**src/rtl/jk_cmd_sequencer.sv**
```systemverilog
// JK command sequencer: queues {op,cnt} commands in a small FIFO and replays
// each one as a burst of registered en/j/k pulses toward a JK latch.
// Ports: clk, rst (async, active-high), flush (sync clear)
//        cmd_valid/cmd_ready/cmd_op/cmd_cnt : command push side
//        j, k, en, done                     : registered latch drive
//        q_exp                              : predicted latch output
//        busy                               : queue or burst pending
module jk_cmd_sequencer #(
  parameter int DEPTH      = 4,
  parameter int GAP_CYCLES = 1
) (
  input  logic       clk,
  input  logic       rst,
  input  logic       flush,
  input  logic       cmd_valid,
  output logic       cmd_ready,
  input  logic [1:0] cmd_op,
  input  logic [3:0] cmd_cnt,
  output logic       j,
  output logic       k,
  output logic       en,
  output logic       q_exp,
  output logic       busy,
  output logic       done
);

  localparam int AW = $clog2(DEPTH);
  localparam int CW = $clog2(DEPTH + 1);

  typedef enum logic [1:0] {
    IDLE  = 2'd0,
    ISSUE = 2'd1,
    GAP   = 2'd2
  } state_t;

  state_t        state_q, state_d;
  logic [5:0]    mem_q [DEPTH];
  logic [AW-1:0] wr_q, wr_d;
  logic [AW-1:0] rd_q, rd_d;
  logic [CW-1:0] cnt_q, cnt_d;
  logic [1:0]    op_q, op_d;
  logic [3:0]    rem_q, rem_d;
  logic [3:0]    gap_q, gap_d;
  logic          en_q, en_d;
  logic          j_q, j_d;
  logic          k_q, k_d;
  logic          done_q, done_d;
  logic          qx_q, qx_d;
  logic          push, pop;
  logic          full, empty;
  logic [5:0]    head;
  logic [3:0]    head_cnt;

  assign full      = (cnt_q == CW'(DEPTH));
  assign empty     = (cnt_q == '0);
  assign cmd_ready = !full && !flush;
  assign push      = cmd_valid && cmd_ready;
  assign head      = mem_q[rd_q];
  // a count of zero is shorthand for a single issue
  assign head_cnt  = (head[3:0] == 4'd0) ? 4'd1 : head[3:0];

  always_ff @(posedge clk) begin
    if (push) mem_q[wr_q] <= {cmd_op, cmd_cnt};
  end

  always_comb begin
    wr_d  = wr_q;
    rd_d  = rd_q;
    cnt_d = cnt_q;
    if (flush) begin
      wr_d  = '0;
      rd_d  = '0;
      cnt_d = '0;
    end else begin
      if (push) wr_d = wr_q + AW'(1);
      if (pop)  rd_d = rd_q + AW'(1);
      cnt_d = cnt_q + CW'(push) - CW'(pop);
    end
  end

  always_comb begin
    state_d = state_q;
    op_d    = op_q;
    rem_d   = rem_q;
    gap_d   = gap_q;
    en_d    = 1'b0;
    j_d     = 1'b0;
    k_d     = 1'b0;
    done_d  = 1'b0;
    qx_d    = qx_q;
    pop     = 1'b0;

    // the latch sees the pulse leaving ISSUE, so track it even on flush
    if (state_q == ISSUE) begin
      unique case (op_q)
        2'b01:   qx_d = 1'b0;
        2'b10:   qx_d = 1'b1;
        2'b11:   qx_d = ~qx_q;
        default: qx_d = qx_q;
      endcase
    end

    unique case (state_q)
      IDLE: begin
        if (!empty) begin
          pop        = 1'b1;
          op_d       = head[5:4];
          rem_d      = head_cnt;
          state_d    = ISSUE;
          en_d       = 1'b1;
          {j_d, k_d} = head[5:4];
          done_d     = (head_cnt == 4'd1);
        end
      end
      ISSUE: begin
        if (rem_q == 4'd1) begin
          state_d = IDLE;
          rem_d   = 4'd0;
        end else begin
          rem_d = rem_q - 4'd1;
          if (GAP_CYCLES == 0) begin
            en_d       = 1'b1;
            {j_d, k_d} = op_q;
            done_d     = (rem_q == 4'd2);
          end else begin
            state_d = GAP;
            gap_d   = 4'(GAP_CYCLES);
          end
        end
      end
      GAP: begin
        if (gap_q <= 4'd1) begin
          state_d    = ISSUE;
          en_d       = 1'b1;
          {j_d, k_d} = op_q;
          done_d     = (rem_q == 4'd1);
        end else begin
          gap_d = gap_q - 4'd1;
        end
      end
      default: state_d = IDLE;
    endcase

    if (flush) begin
      state_d = IDLE;
      pop     = 1'b0;
      rem_d   = 4'd0;
      en_d    = 1'b0;
      j_d     = 1'b0;
      k_d     = 1'b0;
      done_d  = 1'b0;
    end
  end

  always_ff @(posedge clk or posedge rst) begin
    if (rst) begin
      state_q <= IDLE;
      wr_q    <= '0;
      rd_q    <= '0;
      cnt_q   <= '0;
      op_q    <= 2'b00;
      rem_q   <= 4'd0;
      gap_q   <= 4'd0;
      en_q    <= 1'b0;
      j_q     <= 1'b0;
      k_q     <= 1'b0;
      done_q  <= 1'b0;
      qx_q    <= 1'b0;
    end else begin
      state_q <= state_d;
      wr_q    <= wr_d;
      rd_q    <= rd_d;
      cnt_q   <= cnt_d;
      op_q    <= op_d;
      rem_q   <= rem_d;
      gap_q   <= gap_d;
      en_q    <= en_d;
      j_q     <= j_d;
      k_q     <= k_d;
      done_q  <= done_d;
      qx_q    <= qx_d;
    end
  end

  assign j     = j_q;
  assign k     = k_q;
  assign en    = en_q;
  assign done  = done_q;
  assign q_exp = qx_q;
  assign busy  = (state_q != IDLE) || !empty;

endmodule

```
**config.mk**
```make
export PLATFORM = ihp-sg13g2
export DESIGN_NAME = jk_cmd_sequencer
export DESIGN_NICKNAME = d
export VERILOG_FILES = /design/src/rtl/jk_cmd_sequencer.sv
export SDC_FILE = /design/constraint.sdc
export NUM_CORES = 1
export LEC_CHECK = 0
export BUFFER_PORTS_ARGS = -buffer_cell sg13g2_buf_2
export CORE_ASPECT_RATIO = 1.2
export CORE_UTILIZATION = 25
export CTS_CLUSTER_DIAMETER = 30
export DETAILED_ROUTE_END_ITERATION = 16
export SLEW_MARGIN = 20
export SYNTH_ARGS = -nofsm -noshare
export SYNTH_HDL_FRONTEND = slang
export SYNTH_SLANG_ARGS = --single-unit
export TNS_END_PERCENT = 10
```
**constraint.sdc**
```tcl
create_clock -name clk -period 3 [get_ports clk]
set_input_delay 0.75 -clock clk [delete_from_list [all_inputs] [get_ports clk]]
set_output_delay 0.75 -clock clk [all_outputs]
set_load 0.01 [all_outputs]
```
# Word level (Yosys, flattened, before mapping)
# Memory sizes are Yosys's and may differ from the RTL's.
# Index checks and enable logic that the tools add are counted.
[totals]
memories = 1
output_inout_bits = 7
inputBits = 10
mem_bits_rw = 24
ff_bits = 24
elab_cells = 93
[memory_table]
columns = ["memory", "depth", "width", "read_ports", "rd_clocked_by_memory_dff", "write_ports", "line", "rtl"]
rows = [
  ["mem_q", 4, 6, 1, 0, 1, "37", "logic [5:0] mem_q [DEPTH];"],
]
[op_classes]
muxes = 39
n_reduce_logical = 20
bitwise_logic = 2
addsub = 6
eq_ne = 12
order_cmp = 1
[op_table]
columns = ["op", "count"]
rows = [
  ["$mux 4", 6],
  ["$mux 1", 16],
  ["$mux 2", 8],
  ["$pmux 4 s2", 2],
  ["$eq 4x1->1 const B", 2],
  ["$pmux 1 s2", 4],
  ["$reduce_and 2->1", 4],
  ["$reduce_bool 2->1", 4],
  ["$sub 4x1->4 const B", 2],
  ["$eq 2x2->1 const B", 3],
  ["$ne 3x3->1 const B", 2],
  ["$pmux 2 s3", 1],
  ["$reduce_bool 3->1", 2],
  ["$add 2x1->2 const B", 2],
  ["$eq 2x1->1 const B", 2],
  ["$le 4x1->1 const B", 1],
  ["$logic_not 4->1", 1],
  ["$ne 2x2->1 const B", 2],
  ["$add 3x1->3", 1],
  ["$eq 3x3->1 const B", 1],
  ["$logic_not 1->1", 3],
  ["$logic_not 3->1", 1],
  ["$mux 3", 1],
  ["$pmux 1 s3", 1],
  ["other kinds (6)", 8],
]

# Longest topological paths before layout
# Gate-level depths: netlist of run 1.
[depth]
word_depth = 7
ltp_mapped = 6
depth_no_buf = 5

# Worst setup path before layout of run 1
# Ideal clock, no wire load.
[synth_timing]
path_type = "in2out"
startpoint = "input port flush"
endpoint = "output port cmd_ready"
n_path_buf = 2
t_arrival_ns = 1.074
slack_ns = 1.176
required_time_ns = 2.250
cell_stages = 3
cell_sequence = "buf_4 buf_1 a21oi_1"
[synth_between]
elab_chain_cells = 2
[synth_lines]
columns = ["element", "line", "rtl"]
rows = [
  ["start, declared", "14", "input logic flush,"],
  ["$logic_not 1->1", "56", "assign cmd_ready = !full && !flush;"],
  ["$logic_and 1x1->1", "56", ""],
  ["end, declared", "16", "output logic cmd_ready,"],
]
# No other way between the ends.

# Worst setup path in the final report of run 1
[layout_timing]
startpoint = "register cnt_q[1]"
endpoint = "output port busy"
[layout_between]
elab_chain_cells = 3
[layout_lines]
columns = ["element", "line", "rtl"]
rows = [
  ["start, declared", "40", "logic [CW-1:0] cnt_q, cnt_d;"],
  ["start signal, assigned", "173", "cnt_q <= cnt_d;"],
  ["$logic_not 3->1", "55", "assign empty = (cnt_q == '0);"],
  ["$logic_not 1->1", "190", "assign busy = (state_q != IDLE) || !empty;"],
  ["$logic_or 1x1->1", "190", ""],
  ["end, declared", "23", "output logic busy,"],
]
# No other way between the ends.

==> results of run 1 <==
## critical path, stage by stage, from the launching register on
cell and delay (ns):
dfrbpq_1 0.25, nor3_1 0.30, nand2_1 0.10, buf_2 0.10
## logic make-up (layout without fill, tap and decap cells)
| logic type | count (synthesis) | in the layout | share of synthesized area, % |
|---|---|---|---|
| AOI/OAI and AO/OA | 33 | 33 | 7.88 |
| xor gates and xnor gates | 5 | 5 | 1.76 |
| DFF | 48 | 48 | 57.1 |
| other | 1 | 24 | 0.176 |
| muxes | 30 | 30 | 16.1 |
| and+or+nand+nor | 65 | 65 | 14.2 |
| buffers and inverters | 16 | 41 | 2.82 |
## layer usage
layer | share of wire (%) | up-vias
Metal5 | 0 | -
Metal3 | 43 | 20
Metal2 | 55 | 666
Metal4 | 1.7 | 0
Metal1 | - | 811
## sequential cells by signal (all words and copies together) (netlist names)
name     flops
q_exp        1
state_q      2
k            1
op_q         2
gap_q        4
wr_q         2
rem_q        4
mem_q       24
done         1
rd_q         2
en           1
cnt_q        3
j            1
## area by class of cell
cell class                 count  area (µm²)  share of cell area (%)
sequential                    48        2350                    51.7
tie                           24         174                    3.83
timing repair buffer          22         189                    4.15
clock buffer                   9         131                    2.87
multi-input combinational    133        1650                    36.2
inverter                      10        59.9                    1.32
## per-stage QoR
step / hold slack (ns) / utilization (%) / worst slack (ns) / power [W] / instances
2_1_floorplan: 0.271 / - / 1.18 / 0.00125 / 221
3_3_place_gp: 0.278 / 27.8 / 1.27 / 0.00131 / 237
3_5_place_dp: 0.286 / 27.8 / 1.27 / 0.00132 / 237
4_1_cts: 0.299 / 28.7 / 1.25 / 0.00156 / 246
5_1_grt: 0.319 / 28.7 / 1.17 / 0.00162 / 246
6_report: 0.296 / 28.7 / 1.26 / 0.00155 / 246
## path summary, 6_finish.rpt
path                       endpoint  startpoint  slack, ns  cells past startpoint
max                            busy    cnt_q[1]       1.26                      3
min                        gap_q[3]    gap_q[3]       0.30                      1
max reg2reg                    done     rd_q[0]       1.74                      4
min reg2reg                gap_q[3]    gap_q[3]       0.30                      1
max in group asynchronous   wr_q[0]         rst       1.69                      4
min in group asynchronous     q_exp         rst       0.80                      2
## cell usage in the layout, fill, tap and decap left out
cell type | netlist | routed
a21o_1 | 1 | 1
a21oi_1 | 15 | 15
a21oi_2 | 1 | 1
a221oi_1 | 2 | 2
a22oi_1 | 3 | 3
and2_1 | 3 | 3
and3_1 | 2 | 2
and3_2 | 1 | 1
buf_1 | 2 | 6
buf_2 | 3 | 16
buf_4 | 1 | 9
dfrbpq_1 | 48 | 48
inv_1 | 9 | 9
inv_4 | 1 | 1
mux2_1 | 24 | 24
mux4_1 | 6 | 6
nand2_1 | 15 | 15
nand2_2 | 1 | 1
nand2b_1 | 8 | 8
nand3_1 | 2 | 2
nand3b_1 | 2 | 2
nor2_1 | 8 | 8
nor2_2 | 2 | 2
nor2b_1 | 4 | 4
nor2b_2 | 2 | 2
nor3_1 | 10 | 10
nor4_1 | 1 | 1
o21ai_1 | 11 | 11
or2_1 | 3 | 3
or3_1 | 1 | 1
tiehi | 1 | 24
xnor2_1 | 3 | 3
xor2_1 | 2 | 2
## power breakdown
group | total, W | switching, W | internal, W
clock | 0.000245 | 0.000134 | 0.000110
combinational | 0.000222 | 0.0000969 | 0.000125
sequential | 0.00108 | 0.0000608 | 0.00102
total | 0.00155 | 0.000292 | 0.00126
==> results.json, run 1 <==
{
  "clock-skew-final_ns": 0.00511,
  "routed-wl-metal3_um": 2730,
  "grt_use_total_pct": 3.43,
  "ant_nets": 0,
  "drive_gt1_share_pct": 13.4,
  "yosys.area.top_type": "dfrbpq_1",
  "grt_max_degree": 9,
  "clk_path_buf_depth": 2,
  "final_area_um2": 4550,
  "nWellTaps": 0,
  "post-cts-setup-buffer-count": 0,
  "ys_seq_elements": 48,
  "metal3_usage_pct": 5.14,
  "pin_count": 17,
  "numCtsBuffers": 9,
  "worst_ir_drop_vdd_mv": 3.21,
  "post-route-drc-count": 0,
  "antenna_found_initial": 0,
  "clk_pin_slew_ns": 0.05,
  "leakagePower_nw": 727,
  "yosys-top-cells-area": "dfrbpq_1, mux2_1, mux4_1",
  "fp.dieArea_um2": 26700,
  "wl_per_cell_um": 25.6,
  "place_congestion": 0.465,
  "vias_per_cell": 6.09,
  "status": "completed",
  "rsz0062_at_grt": "no",
  "hold_viol": 0,
  "relSlewSlack_pct": 84.8,
  "period_share_pct": 57.9,
  "period_minus_slack_ns": 1.74,
  "cts_root_buffer": "buf_4",
  "required_ns": 2.25,
  "initial_core_util_pct": 26.0,
  "hold_class": "reg2reg",
  "cts.sinks": 48,
  "antenna_cells": 0,
  "power.density_nw_per_um2": 341,
  "dpl_cell_area_um2": 4420,
  "grt_pass1_vias": 1619,
  "portBuffers": 16,
  "wl_metal4_um": 109,
  "grt_pass1_wl_um": 10100,
  "setup_tns_ns": 0,
  "vias": 1497,
  "die_w_um": 152,
  "drv_slew": 0,
  "cp.arrival_ns": 0.99,
  "path_class": "reg2out",
  "synthCells": 198,
  "maxCapViolations": 0,
  "max_freq_mhz": 576,
  "syn2layout_area_growth_pct": 10.4,
  "top_usage_layer": "Metal2",
  "yosysUniqueCellTypes": 33,
  "use_metal4_pct": 0,
  "worstSkewPairLatency_ns": 0.23,
  "metal2Wirelength_um": 3450,
  "dp_hpwl_um": 4690,
  "start_kind": "register",
  "grt_overflow": 0,
  "die_h_um": 176,
  "drv_fanout": 0,
  "yosys.cell_count.top_type": "dfrbpq_1",
  "synthTopCellsByCount": "dfrbpq_1, mux2_1, a21oi_1, nand2_1, o21ai_1",
  "cts_hold_buf": 0,
  "wl_um": 6290,
  "synth.top_cell.area_share_pct": 57.1,
  "path_max_fanout": 8,
  "yosysSeqAreaShare_pct": 57.1,
  "synth.cell_area_um2": 4120,
  "worst_pin_slew_ns": 0.382,
  "cts_resized": 0,
  "cts_tree": "built",
  "fp-row-count": 36,
  "setup_viol": 0,
  "first_pass_iters": 4,
  "avgSynthCellArea_um2": 20.8,
  "nFillCells": 1049,
  "htree_levels": 3,
  "yosysWarnings": 1,
  "fp.coreArea_um2": 15900,
  "grt_use_metal2_pct": 9.09,
  "synth_ff_type": "dfrbpq_1",
  "fin_nets": 258,
  "worst_setup_path_end_kind": "output pin",
  "drt_iter0_drc": 65
}
Note: power is estimated with default switching activity, not from simulation.
==> run 2: changes to the inputs <==
==> constraint.sdc (replaced) <==
create_clock -name clk -period 1.67 [get_ports clk]
set_input_delay 0.4175 -clock clk [delete_from_list [all_inputs] [get_ports clk]]
set_output_delay 0.4175 -clock clk [all_outputs]
set_load 0.01 [all_outputs]
==> run 2 against run 1 <==
  * Die area unchanged
  * Global-route usage fell by 0.10 points
  * Register-to-register slack got worse by 1.3 ns
  * Via count is 0.20% higher
  * Largest power group unchanged
  * Highest routed layer unchanged
  * Critical path depth stayed put
  * Sequential power rose by 81%
==> results.json, run 2 (synthesized netlist as in run 1, its figures left out) <==
{
  "status": "completed",
  "setup_viol": 0,
  "antenna_found_initial": 0,
  "fin_nets": 258,
  "required_ns": 1.25,
  "layout_commonest_cell": "dfrbpq_1",
  "leakagePower_nw": 725,
  "first_pass_iters": 4,
  "cts_resized": 0,
  "ant_nets": 0,
  "layoutNonFillerInstCount": 246,
  "path_class": "reg2out",
  "cp.arrival_ns": 1.00,
  "metal2Wirelength_um": 3320,
  "routed-wl-metal3_um": 2760,
  "antenna_cells": 0,
  "worst_setup_path_end_kind": "output pin",
  "period_minus_slack_ns": 1.42,
  "worstSkewPairLatency_ns": 0.23,
  "portBuffers": 16,
  "numCtsBuffers": 9,
  "maxCapViolations": 0,
  "power.density_nw_per_um2": 610,
  "clk_path_buf_depth": 2,
  "grt_overflow": 0,
  "syn2layout_area_growth_pct": 10.4,
  "grt_use_total_pct": 3.33,
  "top_regs": "mem_q: 24 flops, gap_q: 4 flops, rem_q: 4 flops",
  "wl_metal4_um": 37,
  "initial_core_util_pct": 26.0,
  "start_kind": "register",
  "wl_per_cell_um": 24.9,
  "rsz0062_at_grt": "no",
  "largest_reg_flops": 24,
  "hold_class": "reg2reg",
  "cts_hold_buf": 0,
  "fin_util_pct": 28.7,
  "die_h_um": 176,
  "post-route-drc-count": 0,
  "wl_um": 6120,
  "cts_root_buffer": "buf_4",
  "hold_viol": 0,
  "path_max_fanout": 8,
  "ff2ff_setup_slack_ns": 0.47,
  "grt_pass1_vias": 1568,
  "place_congestion": 0.462,
  "period_share_pct": 85.1,
  "drive_gt1_share_pct": 13.4,
  "setup_tns_ns": 0,
  "nWellTaps": 0,
  "die_w_um": 152,
  "mostFrequentLayoutCells": "dfrbpq_1, mux2_1, tiehi",
  "pre_cts_ws_ns": 0.325,
  "clk_pin_slew_ns": 0.04,
  "fp.dieArea_um2": 26700,
  "vias": 1500,
  "numPlacedInstances": 237,
  "drt_iter0_drc": 73,
  "top_register": "mem_q",
  "worst_pin_slew_ns": 0.370,
  "htree_levels": 3,
  "worst_ir_drop_vdd_mv": 3.23,
  "pin_count": 17,
  "relSlewSlack_pct": 85.3,
  "grt_pass1_wl_um": 9880,
  "drv_slew": 0,
  "cts.sinks": 48,
  "grt_max_degree": 9,
  "fp.coreArea_um2": 15900,
  "drv_fanout": 0,
  "cts_tree": "built",
  "max_freq_mhz": 704,
  "fp-row-count": 36,
  "clock-skew-final_ns": 0.00142,
  "nFillCells": 1060,
  "vias_per_cell": 6.10,
  "dp_hpwl_um": 4610,
  "worst_slack_ns": 0.249,
  "post-cts-setup-buffer-count": 0
}
==> run 2: cell counts in the layout (fill, tap and decap cells not counted) <==
Identical to the previous run, type by type.
==> run 2: per-stage QoR <==
stage               instance area (µm²)  power (W)  hold slack [ns]
floorplan                          4290    0.00224            0.271
global placement                   4420    0.00235            0.282
detailed placement                 4420    0.00236            0.292
CTS                                4550    0.00280            0.305
global route                       4550    0.00290            0.312
finish                             4550    0.00278            0.302
==> run 2: cell type report <==
cell class              instances  area [µm²]  area share (%)
multi-input cells             133        1650            36.2
tie cells                      24         174            3.83
flip-flops and latches         48        2350            51.7
inverters                      10        59.9            1.32
repair buffers                 22         189            4.15
clock buffers                   9         131            2.87
==> run 2: worst max-delay path, stage by stage, from the launching register on <==
cell and delay [ns]:
dfrbpq_1 0.25, nor3_1 0.31, nand2_1 0.10, buf_2 0.10
==> run 2: final timing paths <==
path,from,to,cells past startpoint
worst max-delay path,cnt_q[1],busy,3
worst min-delay path,q_exp,q_exp,1
worst max register to register,cnt_q[1],rd_q[1],6
max in group asynchronous,rst,cnt_q[2],3
min in group asynchronous,rst,op_q[0],2
worst min register to register,q_exp,q_exp,1
==> run 2: per-layer routing <==
metal	part of all wire, %	vias to the layer above	global-route usage [%]
Metal3	45	14	5.00
Metal5	0	-	0
Metal2	54	676	8.81
Metal4	0.60	0	0
Metal1	-	810	-
==> run 2: power by group <==
group / internal [W] / switching (W) / total [W]
logic: 0.000224 / 0.000169 / 0.000392
clock network: 0.000198 / 0.000241 / 0.000439
registers: 0.00184 / 0.000107 / 0.00195
total: 0.00226 / 0.000516 / 0.00278
==> run 3: changes to the inputs <==
==> constraint.sdc (replaced) <==
create_clock -name clk -period 1.67 [get_ports clk]
set_input_delay 0.0835 -clock clk [delete_from_list [all_inputs] [get_ports clk]]
set_output_delay 0.0835 -clock clk [all_outputs]
set_load 0.01 [all_outputs]
==> run 3 against run 2 <==
  * Largest power group unchanged
  * Non-clock buffer count is 1 higher
  * Sequential cell count stayed put
  * Register-to-register slack hardly changed
  * Final area is 0.36% higher
  * Worst hold slack worse by 0.24 ns
  * Fmax is 19% higher
  * Clock skew is 0.0050 ns higher
  * Sequential power hardly changed
  * Clock power hardly changed
  * Critical path depth is 2 higher
  * Via count is 2.1% higher
  * Setup slack better by 0.23 ns
==> results.json, run 3 (synthesized netlist as in run 1, its figures left out) <==
{
  "start_kind": "register",
  "startpoint": "cnt_q[1]",
  "ant_nets": 0,
  "grt_pass1_wl_um": 10300,
  "clk_pin_slew_ns": 0.05,
  "period_minus_slack_ns": 1.19,
  "wl_per_cell_um": 25.1,
  "clk_path_buf_depth": 2,
  "setup_tns_ns": 0,
  "hold_viol": 0,
  "mostFrequentLayoutCells": "dfrbpq_1, mux2_1, tiehi",
  "cp.arrival_ns": 1.30,
  "numCtsBuffers": 9,
  "grt_use_total_pct": 3.44,
  "portBuffers": 16,
  "critPathMaxStageDelay_ns": 0.26,
  "drv_slew": 0,
  "fp-row-count": 36,
  "required_ns": 1.78,
  "grt_max_degree": 9,
  "antenna_found_initial": 0,
  "cts_root_buffer": "buf_4",
  "fp.coreArea_um2": 15900,
  "fp.dieArea_um2": 26700,
  "initial_core_util_pct": 26.0,
  "cts_resized": 0,
  "path_max_fanout": 8,
  "power_switching_w": 0.000517,
  "pin_count": 17,
  "layout_commonest_cell": "dfrbpq_1",
  "htree_levels": 3,
  "cp_top_family": "simple AND/OR/NAND/NOR gates",
  "vias": 1532,
  "largest_reg_flops": 24,
  "relSlewSlack_pct": 86.7,
  "cp_num_cells": 5,
  "cts.sinks": 48,
  "grt_pass1_vias": 1631,
  "dp_hpwl_um": 4750,
  "ff2ff_setup_slack_ns": 0.48,
  "reg2reg_depth": 5,
  "syn2layout_area_growth_pct": 10.8,
  "grt_overflow": 0,
  "max_freq_mhz": 840,
  "worst_setup_path_end_kind": "register",
  "crit_slowest_cell": "dfrbpq_1",
  "leakagePower_nw": 721,
  "power_frac_comb_pct": 14.2,
  "fin_nets": 259,
  "cts_tree": "built",
  "drv_fanout": 0,
  "intPower_w": 0.00226,
  "critical_path.cell_chain": "nor2_2 > a21oi_2 > and3_2 > nor2b_2 > mux2_1",
  "place_congestion": 0.463,
  "status": "completed",
  "vias_per_cell": 6.20,
  "rsz0062_at_grt": "no",
  "top_regs": "mem_q: 24 flops, gap_q: 4 flops, rem_q: 4 flops",
  "maxCapViolations": 0,
  "crit_end": "mem_q[1][5]",
  "r2r-start": "cnt_q[1]",
  "worstSkewPairLatency_ns": 0.23,
  "cp.buffers_inverters": 0,
  "power.share.switching_pct": 18.6,
  "r2r-end": "mem_q[1][5]",
  "worst_pin_slew_ns": 0.334,
  "worst_ir_drop_vdd_mv": 4.95,
  "wl_um": 6210,
  "drt_iter0_drc": 93,
  "seqPwrFrac_pct": 70.1,
  "clock-skew-final_ns": 0.00646,
  "power.density_nw_per_um2": 609,
  "die_w_um": 152,
  "post-route-drc-count": 0,
  "setup_viol": 0,
  "drive_gt1_share_pct": 13.4,
  "first_pass_iters": 4,
  "hold_class": "in2reg",
  "path_class": "reg2reg",
  "antenna_cells": 0,
  "clockPowerShare_pct": 15.7,
  "top_register": "mem_q",
  "nFillCells": 1075,
  "power.total_w": 0.00278,
  "period_share_pct": 71.3,
  "die_h_um": 176,
  "nWellTaps": 0
}
-- run 3: worst min-delay path by stage --
stage | startpoint | end | slack, ns | cells past startpoint
2_1_floorplan | cmd_cnt[0] | mem_q[0][0] | 0.21 | 1
3_3_place_gp | flush | cnt_q[1] | 0.24 | 2
3_5_place_dp | flush | cnt_q[1] | 0.24 | 2
4_1_cts | flush | cnt_q[1] | 0.002 | 2
5_1_grt | cmd_cnt[2] | mem_q[0][2] | 0.04 | 2
6_report | cmd_cnt[2] | mem_q[0][2] | 0.06 | 2
-- run 3: timing repair --
item | in CTS | in global routing
endpoints found under the setup margin | 0 | 0
hold buffers | 0 | 1
setup buffers | 0 | 0
hold endpoints to repair | 0 | 1
-- run 3: layout make-up --
type	instances	area (µm²)	share of cell area (%)
timing repair buffer	23	205	4.49
sequential	48	2350	51.5
tie	24	174	3.81
multi-input combinational	133	1650	36.0
inverter	10	59.9	1.31
clock buffer	9	131	2.86
-- run 3: power groups by stage --
stage	Clock [W]	Combinational, W	Sequential [W]
2_1_floorplan	0	0.000322	0.00192
3_3_place_gp	0	0.000386	0.00197
3_5_place_dp	0	0.000392	0.00197
4_1_cts	0.000447	0.000396	0.00195
5_1_grt	0.000497	0.000439	0.00197
6_report	0.000438	0.000394	0.00195
-- run 3: stage by stage --
stage / hold slack (ns) / util [%] / cells / setup WS [ns] / instance area [µm²]
detailed placement: 0.237 / 27.8 / 237 / 0.458 / 4420
floorplan: 0.213 / - / 221 / 0.620 / 4290
CTS: 0.00242 / 28.7 / 246 / 0.453 / 4550
global placement: 0.242 / 27.8 / 237 / 0.473 / 4420
finish: 0.0635 / 28.8 / 247 / 0.480 / 4570
global route: 0.0411 / 28.8 / 247 / 0.366 / 4570
-- run 3: metal layers --
| metal | vias to the layer above | routed length [µm] | GRT usage [%] |
|---|---|---|---|
| Metal1 | 822 | - | - |
| Metal4 | 0 | 90 | 0 |
| Metal5 | - | 0 | 0 |
| Metal2 | 690 | 3410 | 9.07 |
| Metal3 | 20 | 2710 | 5.16 |
